===== src/rtl/clk_div_pkg.sv =====
// Shared constants and helpers for the programmable clock divider.
// Divisor clamping and half-period math live here so every stage agrees.
package clk_div_pkg;

  localparam int CNT_W_DEF = 8;
  localparam int MIN_DIV   = 2;

  function automatic int clamp_div(input int d);
    return (d < MIN_DIV) ? MIN_DIV : d;
  endfunction

  function automatic int half_period(input int d);
    return d[0] ? (d - 1) / 2 : d / 2;
  endfunction

endpackage


===== src/rtl/clk_div_neg_stage.sv =====
// Negedge retimer: half-cycle delayed copy of the posedge phase.
// Kept alone so the only falling-edge flop is easy to constrain.
module clk_div_neg_stage (
  input  logic clk,
  input  logic rst,
  input  logic d,
  output logic q
);

  // sample the posedge phase on the falling edge
  always_ff @(negedge clk) begin
    if (rst) q <= 1'b0;
    else     q <= d;
  end

endmodule


===== src/rtl/clk_div_n.sv =====
// Runtime-programmable 50% duty integer clock divider.
// Divisor changes and enable parking only take effect at period ends.
module clk_div_n
  import clk_div_pkg::*;
#(
  parameter int CNT_W       = CNT_W_DEF,
  parameter int DEFAULT_DIV = 3
) (
  input  logic             clk,
  input  logic             rst,
  input  logic             en,
  input  logic [CNT_W-1:0] div_val,
  input  logic             div_load,
  output logic             clkout,
  output logic             tick,
  output logic [CNT_W-1:0] div_active,
  output logic             pend
);

  localparam logic [CNT_W-1:0] DEF_D = CNT_W'(DEFAULT_DIV);
  localparam logic [CNT_W-1:0] ONE   = CNT_W'(1);

  logic [CNT_W-1:0] cnt;
  logic [CNT_W-1:0] cnt_inc;
  logic [CNT_W-1:0] pend_val;
  logic [CNT_W-1:0] new_d;
  logic [CNT_W-1:0] half_act;
  logic [CNT_W-1:0] half_new;
  logic [CNT_W-1:0] load_d;
  logic             p_q;
  logic             n_q;
  logic             odd_q;
  logic             parked;
  logic             boundary;
  logic             start;

  assign cnt_inc  = cnt + ONE;
  assign boundary = !parked && (cnt == div_active - ONE);
  assign start    = en && (boundary || parked);
  assign new_d    = pend ? pend_val : div_active;
  assign half_act = CNT_W'(half_period(int'(div_active)));
  assign half_new = CNT_W'(half_period(int'(new_d)));
  assign load_d   = CNT_W'(clamp_div(int'(div_val)));

  // period counter, posedge phase, parking and divisor hand-over
  always_ff @(posedge clk) begin
    if (rst) begin
      cnt        <= '0;
      p_q        <= 1'b0;
      tick       <= 1'b0;
      parked     <= 1'b0;
      div_active <= DEF_D;
      odd_q      <= DEF_D[0];
      pend       <= 1'b0;
      pend_val   <= DEF_D;
    end else begin
      if (start) begin
        cnt        <= '0;
        tick       <= 1'b1;
        p_q        <= (half_new != '0);
        parked     <= 1'b0;
        div_active <= new_d;
        odd_q      <= new_d[0];
      end else if (boundary || parked) begin
        cnt    <= '0;
        tick   <= 1'b0;
        p_q    <= 1'b0;
        parked <= 1'b1;
      end else begin
        cnt  <= cnt_inc;
        tick <= 1'b0;
        p_q  <= (cnt_inc < half_act);
      end
      if (div_load) begin
        pend     <= 1'b1;
        pend_val <= load_d;
      end else if (start) begin
        pend <= 1'b0;
      end
    end
  end

  clk_div_neg_stage u_neg (
    .clk (clk),
    .rst (rst),
    .d   (p_q),
    .q   (n_q)
  );

  assign clkout = odd_q ? (p_q | n_q) : p_q;

endmodule

===== config.mk =====
export PLATFORM = asap7
export DESIGN_NAME = clk_div_n
export DESIGN_NICKNAME = d
export VERILOG_FILES = /design/src/rtl/clk_div_pkg.sv /design/src/rtl/clk_div_neg_stage.sv /design/src/rtl/clk_div_n.sv
export SDC_FILE = /design/constraint.sdc
export NUM_CORES = 1
export LEC_CHECK = 0
export BUFFER_PORTS_ARGS = -buffer_cell BUFx2_ASAP7_75t_R
export CAP_MARGIN = 20
export CORE_AREA = 2 2 10.7 10.9
export CORNER = BC
export DETAILED_ROUTE_END_ITERATION = 7
export DIE_AREA = 0 0 12.7 12.9
export PLACE_DENSITY = 0.59
export SLEW_MARGIN = 20
export SYNTH_ARGS = -nofsm -noshare
export SYNTH_HDL_FRONTEND = slang
export SYNTH_HIERARCHICAL = 1
export SYNTH_MINIMUM_KEEP_SIZE = 0
export SYNTH_SLANG_ARGS = --single-unit

===== constraint.sdc =====
# times in ps, capacitances in fF
create_clock -name clk -period 230 [get_ports clk]
set_clock_uncertainty 5 [all_clocks]
set_input_delay 11.5 -clock clk [delete_from_list [all_inputs] [get_ports clk]]
set_output_delay 11.5 -clock clk [all_outputs]
set_load 1 [all_outputs]

==> flow_summary.ini <==
[detailed_routing]
wl_um = 502
drt-m2-wl_um = 213
m3_length_um = 247
ant_nets = 0
vias = 1858
drtPass1Iterations = 4
avgRoutedWirePerCell_um = 1.62
drtIter0Drc = 24
viasPerCell = 6.01
wl_m4_um = 29
drc = 0

[timing]
tightest_slew_ps = 85.0
tns_ps = -11.5
drv_slew = 0
slew-limit-headroom_pct = 73.4
rsz0062_at_grt = true
setup_ws_ps = -11.5
setup_violations = 1
hold_viol_final = 0

[cts]
clk_latency_ps = 37
cts_buffer_depth = 2
cts_tree = done
cts_sinks = 29
clk_pin_slew_ps = 22
cts_made_buffers = 5
clockRootBuffer = BUFx2
htreeDepth = 2

[final_layout]
fin_util_pct = 42.9
drive_above_1_share_pct = 51.8
syn_to_final_growth_pct = 24.0
register_area_um2 = 8.47
fillers = 374
stdcell_count = 309
n_antenna_cell = 0
nets = 256
multi_input_area_um2 = 14.8

[placement]
place_ws_ps = 0.946
io_buffers = 22
routabilityCongestion = 0.574
dp.final_hpwl_um = 389
placed_cells = 280

[yosys]
ys_types = 39
avgSynthCellArea_um2 = 0.136
yosys-top-cells-area = DFFHQNx1 (32%), XOR2x2 (5.0%), AOI211x1 (4.7%)
syn_area_um2 = 25.8
ys_ff_latch = 29
synth_top_area_cell = DFFHQNx1
ys_warn_count = 33
yosysTopAreaCellShare_pct = 31.6
netlist_instances = 190
ys_seq_area_share_pct = 32.7
syn_nets = 202

[worst_hold_path]
hp-class = in -> reg

[critical_path]
crit_chain = INVx1 -> AO21x1 -> BUFx3
cp_slowest_cell = DFFLQNx1
crit_required_ps = 214
cp_num_buf_inv = 2
cp-start-kind = flip-flop
path_class = reg -> out
crit_family = flip-flops
cp_slowest_stage_delay_ps = 40
crit_arrival_ps = 225
worstPathMaxFanout = 1
cp-end-kind = output port

[grt]
grt_max_degree = 15
track_usage_pct = 3.81
first_global_vias = 1760
grt_pass1_wl_um = 819
overflow = 0

[job]
cap_viol_max_count = 0

[outcome]
violations = setup timing
status = finished, violations left

[power_and_ir_drop]
p_sw_mw = 0.193
intPower_mw = 0.423
p_comb_share_pct = 37.4
sw_frac_of_total_pct = 31.3
p_per_area_nw_per_um2 = 19200
ir_worst_vdd_v = 0.00398
finalPower_mw = 0.616
p_leak_nw = 21.3
seq_power_share_pct = 38.5
power_frac_clock_pct = 24.1

[floorplan]
die_width_um = 12.7
start_util_pct = 34.6
die-height_um = 12.9
io_pins = 23
num_rows = 32
core_area_um2 = 74.6
die-area_um2 = 164
==> through the flow <==
| step | hold slack (ps) | cell area, um^2 |
|---|---|---|
| after global placement | 20.3 | 29.6 |
| after detailed placement | 20.4 | 29.6 |
| after global routing | 4.26 | 32.0 |
| final | 4.89 | 32.0 |
| after CTS | 4.46 | 31.9 |
| after floorplan | 7.78 | 25.8 |
==> cell usage after synthesis <==
library cell,count
DFFHQNx1,28
NOR2x1,3
OR2x2,2
AO32x1,1
AND3x1,8
BUFx3,2
AOI211x1,7
OR4x1,3
AO221x1,1
AND5x2,1
XNOR2x2,5
DFFLQNx1,1
AND2x4,1
INVx2,1
OR3x1,2
AOI21x1,6
XNOR2x1,1
AND3x2,1
OA211x2,10
OA21x2,5
OA22x2,2
AND5x1,4
MAJx2,1
AO21x1,5
OAI21x1,5
AO31x2,1
NAND3x2,1
INVx1,21
OA31x2,1
XOR2x2,8
BUFx4f,2
AND4x1,5
BUFx6f,5
NOR3x1,3
AND2x2,12
OAI22x1,2
AND4x2,3
NAND2x1,13
BUFx2,7
==> what timing repair did <==
item,CTS,global route
hold buffers,20,0
pin swaps,0,1
endpoints found under the setup margin,1,5
resized for setup,1,1
hold endpoints to repair,15,0
setup buffers,0,1
==> layer usage <==
metal,vias to the layer above,share of wire [%],GRT usage [%]
M1,762,-,-
M2,1004,42,7.89
M3,76,49,7.85
M4,16,5.8,1.60
M5,0,2.2,1.12
M6,0,0,0
M7,-,0,0
==> kinds of logic (layout without fill, tap and decap cells) <==
group	count (synthesis)	after routing	share of synthesized area (%)
XOR/XNOR	14	14	8.75
buffers and inverters	38	93	10.2
AND/OR/NAND/NOR	62	62	24.9
flip-flops	29	29	32.7
AO/OA/AOI/OAI	46	46	22.9
adder cells (fa/ha/maj)	1	1	0.508
==> final timing paths <==
kind | from | to | slack, ps | cells after the start
worst max register to register | div_active[2]$_SDFFE_PP0P_ | div_active[1]$_SDFFE_PP1P_ | 8 | 7
worst min-delay path | en | parked$_SDFFE_PP0P_ | 5 | 5
worst max-delay path | u_neg/q$_SDFF_NP0_ | clkout | -12 | 3
worst min register to register | parked$_SDFFE_PP0P_ | parked$_SDFFE_PP0P_ | 43 | 2
==> state kept, by name, indices dropped and copies added (netlist names) <==
name and cells:
parked 1, pend_val 8, p_q 1, pend 1
cnt 8, tick 1, div_active 8, u_neg/q 1
==> power by group through the flow <==
| stage | clock network [mW] | registers, mW | logic, mW |
|---|---|---|---|
| after floorplan | 0 | 0.241 | 0.190 |
| after global placement | 0 | 0.245 | 0.222 |
| after detailed placement | 0 | 0.245 | 0.223 |
| after CTS | 0.149 | 0.237 | 0.232 |
| after global routing | 0.156 | 0.239 | 0.241 |
| final | 0.148 | 0.237 | 0.230 |
==> final cells by class <==
class / count / share of cell area, %
clock buffer: 8 / 2.59
inverter: 22 / 3.05
multi-input combinational: 123 / 46.0
sequential: 29 / 26.4
tap: 64 / 5.82
timing repair buffer: 63 / 16.1
==> worst reg2reg max path: cells and delay by family, from the launching register on <==
kind                   cells  stage delay [ps]
AOI/OAI and AO/OA          2               28
and+or+nand+nor            4              122
DFF                        1               50
buffers and inverters      1               17
==> cell usage in the layout (no fill, tap or decap), types with 3 or more instances in the layout <==
cell and instances:
AND4x2 3, AND4x1 5, OA211x2 10, OR4x1 3, AO21x1 5, AND3x1 8, BUFx3 18, AND5x1 4
INVx1 21, AOI211x1 7, XNOR2x2 5, BUFx6f 4, OAI21x1 5, NOR2x1 3, AOI21x1 6, BUFx2 46
NOR3x1 3, AND2x2 12, OA21x2 5, XOR2x2 8, DFFHQNx1 27, NAND2x1 13
Note: power is estimated with default switching activity, not from simulation.
